## src/rtl/slave_rd_arbiter.sv

```systemverilog
// Round-robin read arbiter in front of slave_device: one packet (2 header bytes + LEN payload) per grant.
// Optional header sequence checking is built when the HDR_CHECK_EN macro is defined.
module slave_rd_arbiter #(
   parameter int unsigned ADDR_W   = 16,
   parameter int unsigned DATA_W   = 8,
   parameter int unsigned MAX_LEN  = 254,
   parameter int unsigned RD_LAT   = 2,
   parameter int unsigned HDR_STEP = 1
) (
   input  logic              clk,
   input  logic              rst_l,
   input  logic [1:0]        req,
   input  logic [7:0]        req_len0,
   input  logic [7:0]        req_len1,
   output logic [1:0]        gnt,
   output logic              ram_rd_rq,
   output logic [ADDR_W-1:0] rd_addr,
   input  logic [DATA_W-1:0] data_i,
   output logic [DATA_W-1:0] rsp_data,
   output logic [1:0]        rsp_valid,
   output logic              rsp_last,
   output logic              busy,
   output logic              hdr_err
);

   localparam logic [7:0] MaxLen = 8'((MAX_LEN > 255) ? 255 : MAX_LEN);

   typedef enum logic [1:0] {StIdle, StIssue, StDrain} state_e;

   state_e            state_q, state_d;
   logic [1:0]        gnt_q, gnt_d;
   logic [7:0]        len_q, len_d;
   logic [ADDR_W-1:0] cnt_q, cnt_d;
   logic              rr_ptr_q, rr_ptr_d;
   logic [RD_LAT-1:0] vld_pipe_q, last_pipe_q;

   logic              issue, issue_last, beat, beat_last;
   logic [ADDR_W-1:0] last_addr;
   logic [1:0]        win;
   logic [7:0]        sel_len;

   assign last_addr  = ADDR_W'(len_q) + ADDR_W'(1);
   assign issue      = (state_q == StIssue);
   assign issue_last = issue && (cnt_q == last_addr);
   assign beat       = vld_pipe_q[RD_LAT-1];
   assign beat_last  = beat & last_pipe_q[RD_LAT-1];

   // On a tie rr_ptr_q names the requester that goes first.
   always_comb begin
      win = 2'b00;
      unique case (req)
         2'b01:   win = 2'b01;
         2'b10:   win = 2'b10;
         2'b11:   win = rr_ptr_q ? 2'b10 : 2'b01;
         default: win = 2'b00;
      endcase
   end

   assign sel_len = win[1] ? req_len1 : req_len0;

   always_comb begin
      state_d  = state_q;
      gnt_d    = gnt_q;
      len_d    = len_q;
      cnt_d    = cnt_q;
      rr_ptr_d = rr_ptr_q;
      unique case (state_q)
         StIdle: begin
            if (|req) begin
               gnt_d   = win;
               len_d   = (sel_len > MaxLen) ? MaxLen : sel_len;
               cnt_d   = '0;
               state_d = StIssue;
            end
         end
         StIssue: begin
            cnt_d = cnt_q + ADDR_W'(1);
            if (issue_last) state_d = StDrain;
         end
         StDrain: begin
            if (beat_last) begin
               gnt_d    = 2'b00;
               rr_ptr_d = gnt_q[0];
               state_d  = StIdle;
            end
         end
         default: state_d = StIdle;
      endcase
   end

   always_ff @(posedge clk or negedge rst_l) begin
      if (!rst_l) begin
         state_q  <= StIdle;
         gnt_q    <= 2'b00;
         len_q    <= '0;
         cnt_q    <= '0;
         rr_ptr_q <= 1'b0;
      end else begin
         state_q  <= state_d;
         gnt_q    <= gnt_d;
         len_q    <= len_d;
         cnt_q    <= cnt_d;
         rr_ptr_q <= rr_ptr_d;
      end
   end

   // Return-path tags travel RD_LAT stages so they line up with data_i.
   always_ff @(posedge clk or negedge rst_l) begin
      if (!rst_l) begin
         vld_pipe_q  <= '0;
         last_pipe_q <= '0;
      end else begin
         vld_pipe_q[0]  <= issue;
         last_pipe_q[0] <= issue_last;
         for (int i = 1; i < int'(RD_LAT); i++) begin
            vld_pipe_q[i]  <= vld_pipe_q[i-1];
            last_pipe_q[i] <= last_pipe_q[i-1];
         end
      end
   end

   assign ram_rd_rq = issue;
   assign rd_addr   = issue ? cnt_q : '0;
   assign gnt       = gnt_q;
   assign rsp_valid = {2{beat}} & gnt_q;
   assign rsp_last  = beat_last;
   assign rsp_data  = beat ? data_i : '0;
   assign busy      = (state_q != StIdle);

`ifdef HDR_CHECK_EN
   localparam int unsigned HdrW = 2 * DATA_W;

   logic [1:0]        bidx_q;
   logic [DATA_W-1:0] hdr_hi_q;
   logic [HdrW-1:0]   hdr_prev_q;
   logic              hdr_seen_q;
   logic [HdrW-1:0]   hdr_cur;

   assign hdr_cur = {hdr_hi_q, data_i};

   always_ff @(posedge clk or negedge rst_l) begin
      if (!rst_l) begin
         bidx_q     <= 2'd0;
         hdr_hi_q   <= '0;
         hdr_prev_q <= '0;
         hdr_seen_q <= 1'b0;
      end else begin
         if (state_q == StIdle) begin
            bidx_q <= 2'd0;
         end else if (beat && (bidx_q != 2'd2)) begin
            bidx_q <= bidx_q + 2'd1;
         end
         if (beat && (bidx_q == 2'd0)) hdr_hi_q <= data_i;
         if (beat && (bidx_q == 2'd1)) begin
            hdr_prev_q <= hdr_cur;
            hdr_seen_q <= 1'b1;
         end
      end
   end

   assign hdr_err = beat && (bidx_q == 2'd1) && hdr_seen_q &&
                    (hdr_cur != hdr_prev_q + HdrW'(HDR_STEP));
`else
   logic unused_hdr_step;
   assign unused_hdr_step = ^HDR_STEP;
   assign hdr_err = 1'b0;
`endif

endmodule

```

## config.mk

```make
export PLATFORM = asap7
export DESIGN_NAME = slave_rd_arbiter
export DESIGN_NICKNAME = d
export VERILOG_FILES = /design/src/rtl/slave_rd_arbiter.sv
export SDC_FILE = /design/constraint.sdc
export NUM_CORES = 1
export LEC_CHECK = 0
export BUFFER_PORTS_ARGS = -buffer_cell BUFx2_ASAP7_75t_R
export CORE_UTILIZATION = 45
export CORNER = TC
export CTS_CLUSTER_DIAMETER = 8
export CTS_CLUSTER_SIZE = 25
export DETAILED_ROUTE_END_ITERATION = 8
export GPL_TIMING_DRIVEN = 0
export PLACE_DENSITY = 0.69
export SLEW_MARGIN = 0
export SYNTH_ARGS = -nofsm -noshare
export SYNTH_HDL_FRONTEND = slang
export SYNTH_SLANG_ARGS = --single-unit
```

## constraint.sdc

```tcl
# times in ps, capacitances in fF
create_clock -name clk -period 643 [get_ports clk]
set_clock_uncertainty 20 [all_clocks]
set_input_delay 128.6 -clock clk [delete_from_list [all_inputs] [get_ports clk]]
set_output_delay 128.6 -clock clk [all_outputs]
set_load 0.5 [all_outputs]
```

==> impl_metrics.csv, run 1 <==
group,metric,value,unit
cells_and_area,antennaDiodeCount,0,
floorplanning,io_pins,60,
grt,grt_max_degree,34,
power_and_ir_drop,p_leak,33.4,nW
power_and_ir_drop,power.density_cell_area,7400,mW/mm^2
setup_path,worstPathRequired,494,ps
cells_and_area,drive_gt1_frac,0.383,
synth,ys_seq_area_frac,0.355,
clock_tree,clk_path_buf_depth,2,
sta,slew_viol_final,0,
placed_design,portBuffers,58,
sta,worst_hold_slack,26.2,ps
synth,avgSynthCellArea,0.129,um^2
clock_tree,clock-sinks,33,
placed_design,place_ws,237,ps
placed_design,gp_congestion,0.539,
setup_path,slowest_stage,"DFFASRHQNx1",
setup_path,cp-start-kind,"register",
outcome,status,"finished, final reports clean",
power_and_ir_drop,irDropWorstVdd,1.92,mV
grt,grt_pass1_wl,1240,um
setup_path,worstSetupEndpointType,"output pin",
setup_path,crit_buf_inv,4,
grt,grt_overflow_total,0,
clock_tree,post-cts-setup-buffer-count,0,
synth,ys_ff_latch,33,
sta,period_share,0.728,
floorplanning,die_w,10.9,um
sta,rsz0062_at_grt,"no",
setup_path,cpPeakStageDelay,74,ps
setup_path,crit_chain,"INVx1 > NAND2x1 > INVx1 > BUFx2 > BUFx2",
sta,min_period,468,ps
clock_tree,clk_pin_slew,31,ps
sta,worst_slack,175,ps
grt,grt_pass1_vias,2652,
cells_and_area,multi_input_area,19.3,um^2
floorplanning,die_area,118,um^2
sta,setup_viol,0,
sta,tightestPinTransition,150,ps
drt,drtIter0Drc,68,
clock_tree,hold_buffers,0,
setup_path,cp.depth,5,
cells_and_area,regArea,12.5,um^2
floorplanning,core_area,76.0,um^2
floorplanning,initial_utilization,0.464,
clock_tree,clkLatencyLatePin,51,ps
drt,drc,0,
setup_path,cp_max_fo,11,
floorplanning,rows,32,
synth,synth_warnings,1,
cells_and_area,layout.nets,399,
cells_and_area,final_cell_mix,"BUFx2, DFFASRHQNx1, TIEHIx1, INVx1, NAND2x1",
clock_tree,root_buffer,"BUFx2",
drt,ant_nets,0,
synth,synth_cells,274,
setup_path,path_delay_family,"buffers and inverters",
cells_and_area,nFillCells,455,
setup_path,critical_path_class,"register to output pin",
drt,wirelength,765,um
cells_and_area,final_common_cell,"BUFx2",
setup_path,worst-r2r-cell-count,7,
setup_path,cp_data_arrival_time,320,ps
clock_tree,cts_htree_levels,2,
cells_and_area,area_delta_synth_final,23.0,%
grt,track_usage,0.0795,
placed_design,dp_hpwl,601,um
clock_tree,ctsResizeCount,0,
sta,hold_viol_final,0,
sta,fmax,2.14,GHz
power_and_ir_drop,power,0.321,mW
min_path,worst_hold_path.num_cells,1,
sta,slew_headroom,0.530,
min_path,hold_class,"register to register",
drt,viasPerCell,6.46,
floorplanning,die_h,10.9,um
clock_tree,cts_buffers,5,
synth,syn_area,35.3,um^2
drt,vias,2812,
sta,finalSetupTns,0,ps
drt,wl_per_cell,1.76,um
drt,first_pass_iters,3,
cells_and_area,final_util,0.570,
clock_tree,cts_tree,"done",
run,timing.max_cap.violations,0,
synth,ys_types,31,
worst paths after layout:
check,startpoint,end,slack (ps)
hold / removal,vld_pipe_q[0],vld_pipe_q[1],26
max in group asynchronous,rst_l,len_q[6],491
setup reg to reg,cnt_q[2],cnt_q[14],263
setup / recovery,state_q[0],ram_rd_rq,175
min in group asynchronous,rst_l,cnt_q[13],78
hold reg to reg,vld_pipe_q[0],vld_pipe_q[1],26
synthesized netlist by cell type (all sizes together):
cell type	count	area share
MAJ	1	0.0037
XOR2	2	0.0091
AOI22	1	0.0041
AND3	17	0.042
AOI21	8	0.026
AO221	1	0.0041
OR2	7	0.017
AND4	6	0.017
OR4	6	0.017
OA21	11	0.032
AO22	1	0.0037
AO21	16	0.040
NAND3	1	0.0045
TIELO	1	0.0012
NOR2	15	0.037
DFFASRHQN	33	0.35
OA211	10	0.033
INV	31	0.038
OR5	9	0.030
TIEHI	1	0.0012
AND2	12	0.030
OAI22	2	0.0083
OA22	1	0.0041
BUF	23	0.056
NOR3	3	0.014
OAI21	14	0.046
NAND2	19	0.047
AO32	3	0.0099
OR3	9	0.022
XNOR2	10	0.045
layer usage:
metal	track usage	up-vias	wire length (um)
M1	-	1097	-
M4	0.0207	54	68
M6	0	0	0
M7	0	-	0
M5	0.0358	0	51
M2	0.180	1487	281
M3	0.154	174	364
worst reg2reg max path, stage by stage (launching register included):
cell	delay, ps
DFFASRHQNx1	85
OR4x1	50
BUFx6f	24
OR4x1	53
OR4x1	46
BUFx6f	23
OR5x1	51
OAI21x1	11
flip-flops by register name, indices dropped and copies added, names as in the netlist:
register and flops:
gnt 2, last_pipe_q 2, state_q 2, rr_ptr_q 1, vld_pipe_q 2, len_q 8, cnt_q 16
cells by family after synthesis:
group / synth area share
AOI/OAI and AO/OA: 0.212
xor gates and xnor gates: 0.0546
adders and majority gates: 0.00372
buffers and inverters: 0.0943
DFF: 0.355
other: 0.00248
and+or+nand+nor: 0.279
through the flow:
step | std cells | area (um^2)
after detailed placement | 428 | 42.8
after global routing | 435 | 43.4
after CTS | 435 | 43.4
final | 435 | 43.4
after global placement | 428 | 42.8
after floorplan | 306 | 36.7
cell type report:
type	instances	share of cell area
Clock buffer	7	0.0141
Timing Repair Buffer	58	0.0975
Tie cell	34	0.0343
Sequential cell	33	0.288
Tap cell	64	0.0430
Inverter	31	0.0313
Multi-Input combinational cell	185	0.446
Buffer	23	0.0454
power breakdown:
group	internal [mW]	leakage, nW	switching (mW)
sequential	0.0739	5.42	0.0186
combinational	0.105	27.3	0.0893
clock	0.0146	0.648	0.0194
No activity file was read; power rests on OpenSTA's default activity.
==> run 2, diff against run 1 <==
ABC_AREA = 1   (was not set)
PLACE_DENSITY = 0.71   (was 0.69)
clock period = 380 ps   (was 643 ps; I/O delays follow)
==> impl_metrics.csv, run 2 <==
group,metric,value,unit
outcome,status,"finished, final reports clean",
synth,ys_seq_area_frac,0.319,
floorplanning,initial_utilization,0.460,
setup_path,worst-r2r-cell-count,8,
power_and_ir_drop,p_seq_frac,0.423,
sta,worst_hold_slack,26.4,ps
sta,finalSetupTns,0,ps
placed_design,portBuffers,58,
setup_path,path_common_cell,"BUFx2",
clock_tree,clk_pin_slew,31,ps
sta,slew_headroom,0.537,
clock_tree,cts_tree,"done",
drt,ant_nets,0,
cells_and_area,final_cell_mix,"BUFx2, INVx1, NOR2x1, DFFASRHQNx1, TIEHIx1",
sta,fmax,2.77,GHz
setup_path,critical_path_class,"register to output pin",
setup_path,path_delay_family,"buffers and inverters",
sta,period_share,0.951,
synth,synth_warnings,1,
floorplanning,rows,34,
placed_design,dp_hpwl,645,um
power_and_ir_drop,p_sw_frac,0.340,
floorplanning,die_w,11.3,um
clock_tree,post-cts-setup-buffer-count,0,
placed_design,gp_congestion,0.538,
setup_path,crit_buf_inv,3,
drt,drc,0,
clock_tree,clkLatencyLatePin,51,ps
cells_and_area,drive_gt1_frac,0.306,
setup_path,crit_chain,"INVx2 > BUFx2 > AND3x1 > BUFx2",
clock_tree,cts_buffers,5,
drt,wl_per_cell,1.66,um
setup_path,r2r_end,"cnt_q[12]",
sta,slew_viol_final,0,
setup_path,cpPeakStageDelay,86,ps
run,timing.max_cap.violations,0,
synth,syn_area,39.2,um^2
setup_path,worstPathRequired,284,ps
drt,wirelength,799,um
synth,ys_ff_latch,33,
synth,yosysTopAreaCell,"DFFASRHQNx1",
synth,synth_area_leaders,"DFFASRHQNx1, NOR2x1, AOI21x1, INVx1, AO21x1",
cells_and_area,final_common_cell,"BUFx2",
cells_and_area,layout.nets,440,
setup_path,r2r_start,"cnt_q[2]",
drt,drtIter0Drc,53,
grt,grt_max_degree,34,
synth,synthFlopType,"DFFASRHQNx1",
setup_path,slowest_stage,"DFFASRHQNx1",
setup_path,cp-start-kind,"register",
clock_tree,clk_path_buf_depth,2,
drt,m3_length,411,um
sta,rsz0062_at_grt,"no",
clock_tree,cts_htree_levels,2,
cells_and_area,largestRegisters,"cnt_q x16, len_q x8",
floorplanning,core_area,85.3,um^2
cells_and_area,area_delta_synth_final,21.0,%
power_and_ir_drop,internal_power,0.120,mW
floorplanning,die_area,128,um^2
power_and_ir_drop,power.density_cell_area,3830,mW/mm^2
cells_and_area,final_util,0.556,
cells_and_area,largest_register_ffs,16,
power_and_ir_drop,p_sw,0.0618,mW
sta,hold_viol_final,0,
cells_and_area,antennaDiodeCount,0,
grt,grt_overflow_total,0,
setup_path,cp_data_arrival_time,265,ps
setup_path,cp_max_fo,10,
sta,min_period,361,ps
drt,wl_m4,56,um
setup_path,reg2reg_slack,64,ps
synth,avgSynthCellArea,0.124,um^2
drt,vias,3013,
grt,grt_pass1_vias,2890,
synth,synth_cells,315,
power_and_ir_drop,pwr-share-comb,0.259,
power_and_ir_drop,irDropWorstVdd,1.30,mV
drt,first_pass_iters,2,
setup_path,worstSetupEndpointType,"output pin",
clock_tree,hold_buffers,0,
min_path,hold_class,"input port to asynchronous set/reset pin",
grt,grt_pass1_wl,1270,um
power_and_ir_drop,power,0.182,mW
synth,synth_top_area_share,0.319,
sta,setup_viol,0,
synth,synth_commonest_cells,"INVx1, NOR2x1, DFFASRHQNx1",
drt,m2Wirelength,274,um
power_and_ir_drop,power.share.clock,0.318,
floorplanning,io_pins,60,
clock_tree,clock-sinks,33,
synth,synth_most_common_cell,"INVx1",
cells_and_area,largest_register,"cnt_q",
sta,tightestPinTransition,148,ps
synth,ys_types,33,
floorplanning,die_h,11.3,um
power_and_ir_drop,p_leak,38.5,nW
cells_and_area,nFillCells,503,
grt,track_usage,0.0773,
clock_tree,root_buffer,"BUFx2",
synth,synth-async-reset-ratio,1.00,
drt,viasPerCell,6.28,
run 2: cell types whose count changed after synthesis, moves of 8 or more:
| cell | change |
|---|---|
| AOI21x1 | +11 |
| BUFx2 | -10 |
| INVx1 | +16 |
| NOR2x1 | +28 |
| OA211x2 | -8 |
| OA21x2 | -10 |
| OR5x1 | -9 |
| XOR2x2 | +9 |
run 2: per-layer routing:
| layer | part of all wire | global-route usage | vias up |
|---|---|---|---|
| M1 | - | - | 1175 |
| M2 | 0.34 | 0.159 | 1626 |
| M3 | 0.51 | 0.166 | 154 |
| M4 | 0.070 | 0.0167 | 58 |
| M5 | 0.070 | 0.0336 | 0 |
| M6 | 0 | 0 | 0 |
| M7 | 0 | 0 | - |
run 2: stage by stage:
stage | instance area (um^2) | cells | setup slack, ps
3_3_place_gp | 46.8 | 473 | 60.9
2_1_floorplan | 40.6 | 347 | 84.0
5_1_grt | 47.4 | 480 | 8.62
6_report | 47.4 | 480 | 18.5
4_1_cts | 47.4 | 480 | 17.4
3_5_place_dp | 46.8 | 473 | 61.3
run 2: cell type report:
type	instances	area (um^2)	share of cell area
timing repair buffer	58	4.23	0.0891
sequential	33	12.5	0.264
tie	34	1.49	0.0313
multi-input combinational	215	23.1	0.487
inverter	51	2.32	0.0489
buffer	14	1.21	0.0255
clock buffer	7	0.612	0.0129
tap	68	1.98	0.0418
run 2: logic make-up after synthesis:
logic type / after synthesis / synth area share
XOR/XNOR: 15 / 0.0614
AND/OR/NAND/NOR: 126 / 0.321
flip-flops: 33 / 0.319
other: 2 / 0.00223
buffers and inverters: 65 / 0.0896
AO/OA/AOI/OAI: 74 / 0.207
run 2: how the worst max path moves through the flow:
stage | from | end | slack, ps | depth (start not counted)
after CTS | state_q[0] | rd_addr[3] | 17 | 4
after detailed placement | state_q[0] | rd_addr[3] | 61 | 4
final | state_q[0] | rd_addr[2] | 19 | 4
after global routing | state_q[0] | rd_addr[3] | 9 | 4
after floorplan | cnt_q[2] | cnt_q[12] | 84 | 8
after global placement | state_q[0] | rd_addr[3] | 61 | 4
run 2: timing repair:
action,in CTS,in global routing
endpoints found under the hold margin,0,0
setup endpoints to repair,2,0
gates resized for setup,1,0
run 2: power by group through the flow:
stage,Combinational (mW),Sequential [mW],Clock [mW]
after detailed placement,0.0470,0.0793,0
final,0.0470,0.0768,0.0579
after global routing,0.0496,0.0770,0.0615
after CTS,0.0472,0.0769,0.0590
after floorplan,0.0355,0.0789,0
after global placement,0.0467,0.0792,0
run 2: worst reg2reg max path, stage delays in order (launching register included):
cell         delay, ps
DFFASRHQNx1         83
NOR2x1              24
AND3x4              34
AND3x4              32
NAND2x2             15
NOR2x2              21
NAND2x2             24
OR3x1               35
NAND2x1             12
==> run 3, diff against run 2 <==
==> constraint.sdc (replaced) <==
# times in ps, capacitances in fF
create_clock -name clk -period 380 [get_ports clk]
set_clock_uncertainty 20 [all_clocks]
set_input_delay 19 -clock clk [delete_from_list [all_inputs] [get_ports clk]]
set_output_delay 19 -clock clk [all_outputs]
set_load 0.5 [all_outputs]
==> impl_metrics.csv, run 3 (synthesis results as in run 2) <==
group,metric,value,unit
outcome,status,"finished with violations",
outcome,violations,"negative hold slack",
cells_and_area,final_cell_mix,"BUFx2, INVx1, NOR2x1, DFFASRHQNx1, TIEHIx1",
drt,wl_per_cell,1.65,um
placed_design,place_ws,66.2,ps
floorplanning,rows,34,
power_and_ir_drop,irDropWorstVdd,1.31,mV
drt,viasPerCell,6.19,
cells_and_area,largest_register,"cnt_q",
power_and_ir_drop,power,0.185,mW
cells_and_area,antennaDiodeCount,0,
clock_tree,clk_path_buf_depth,2,
power_and_ir_drop,p_seq_frac,0.415,
power_and_ir_drop,internal_power,0.122,mW
power_and_ir_drop,p_sw_frac,0.339,
sta,slew_headroom,0.539,
sta,period_share,0.847,
setup_path,r2r_start,"cnt_q[2]",
sta,fmax,3.11,GHz
sta,min_period,322,ps
floorplanning,die_w,11.3,um
sta,hold_viol_final,2,
power_and_ir_drop,p_leak,39.5,nW
clock_tree,clk_pin_slew,30,ps
min_path,hold_class,"input port to asynchronous set/reset pin",
setup_path,cp-start-kind,"register",
grt,use_m2,0.160,
grt,grt_overflow_total,0,
setup_path,cp_max_fo,10,
power_and_ir_drop,pwr-share-comb,0.272,
drt,first_pass_iters,2,
clock_tree,root_buffer,"BUFx2",
sta,slew_viol_final,0,
floorplanning,die_area,128,um^2
power_and_ir_drop,power.share.clock,0.313,
sta,worst_slack,58.1,ps
cells_and_area,drive_gt1_frac,0.329,
clock_tree,clkLatencyLatePin,51,ps
floorplanning,io_pins,60,
drt,wirelength,818,um
drt,ant_nets,0,
floorplanning,die_h,11.3,um
setup_path,worstSetupEndpointType,"output pin",
setup_path,crit_path_start,"state_q[0]",
grt,grt-busiest-layer,"M3",
power_and_ir_drop,p_sw,0.0628,mW
clock_tree,cts_htree_levels,2,
grt,grt_pass1_wl,1300,um
clock_tree,ctsResizeCount,0,
sta,worst_hold_slack,-0.0882,ps
drt,drc,0,
sta,tightestPinTransition,148,ps
sta,setup_viol,0,
floorplanning,initial_utilization,0.460,
sta,rsz0062_at_grt,"no",
grt,grt_max_degree,34,
setup_path,worstPathRequired,341,ps
grt,grt.m4_usage,0.0167,
setup_path,critical_path_class,"register to output pin",
cells_and_area,final_common_cell,"BUFx2",
cells_and_area,largestRegisters,"cnt_q x16, len_q x8",
placed_design,dp_hpwl,645,um
cells_and_area,area_delta_synth_final,23.9,%
cells_and_area,layout.nets,456,
placed_design,portBuffers,58,
grt,track_usage,0.0794,
sta,finalSetupTns,0,ps
clock_tree,cts_buffers,5,
grt,gr-usage-m3,0.175,
placed_design,gp_congestion,0.538,
clock_tree,clock-sinks,33,
drt,vias,3068,
drt,drtIter0Drc,66,
cells_and_area,largest_register_ffs,16,
floorplanning,core_area,85.3,um^2
setup_path,cp_data_arrival_time,283,ps
clock_tree,cts_tree,"done",
grt,grt_pass1_vias,2979,
power_and_ir_drop,power.density_cell_area,3810,mW/mm^2
run,timing.max_cap.violations,0,
-- run 3: what timing repair did --
item / 4_1_cts / 5_1_grt
hold buffers: 16 / 0
setup buffers: 0 / 0
endpoints found under the hold margin: 41 / 0
-- run 3: final cells by class --
cell class                      instances  area, um^2
Buffer                                 14        1.21
Clock buffer                            7       0.612
Fill cell                             501        36.7
Inverter                               51        2.30
Multi-Input combinational cell        215        23.1
Sequential cell                        33        12.5
Tap cell                               68        1.98
Tie cell                               34        1.49
Timing Repair Buffer                   74        5.39
-- run 3: per-layer routing --
layer  vias up  part of all wire  wire [um]
M1        1207                 -          -
M5           0             0.070         57
M2        1643              0.33        270
M3         160              0.52        427
M4          58             0.076         62
M7           -                 0          0
M6           0                 0          0
-- run 3: power by group through the flow --
stage | clock [mW] | sequential, mW | combinational, mW
floorplan | 0 | 0.0789 | 0.0355
global placement | 0 | 0.0792 | 0.0467
detailed placement | 0 | 0.0793 | 0.0470
CTS | 0.0590 | 0.0769 | 0.0504
global route | 0.0615 | 0.0770 | 0.0531
finish | 0.0580 | 0.0768 | 0.0504
-- run 3: worst paths after layout --
| kind | end | slack (ps) | cells after the start |
|---|---|---|---|
| max in group asynchronous | len_q[3] | 305 | 3 |
| hold / removal | cnt_q[11] | -0.09 | 3 |
| hold reg to reg | vld_pipe_q[1] | 27 | 1 |
| setup reg to reg | cnt_q[12] | 64 | 8 |
| min in group clk | len_q[5] | 3 | 5 |
| setup / recovery | rd_addr[2] | 58 | 4 |
-- run 3: through the flow --
step           utilization  hold slack, ps  cells  instance area [um^2]
2_1_floorplan            -           -22.2    347                  40.6
3_3_place_gp         0.549            28.5    473                  46.8
3_5_place_dp         0.549            28.3    473                  46.8
4_1_cts              0.570           0.684    496                  48.6
5_1_grt              0.570           0.224    496                  48.6
6_report             0.570         -0.0882    496                  48.6
-- run 3: worst max-delay path: stages, from the launching register on --
cell	delay, ps
DFFASRHQNx1	83
INVx1	50
BUFx2	47
AND3x1	32
BUFx2	19
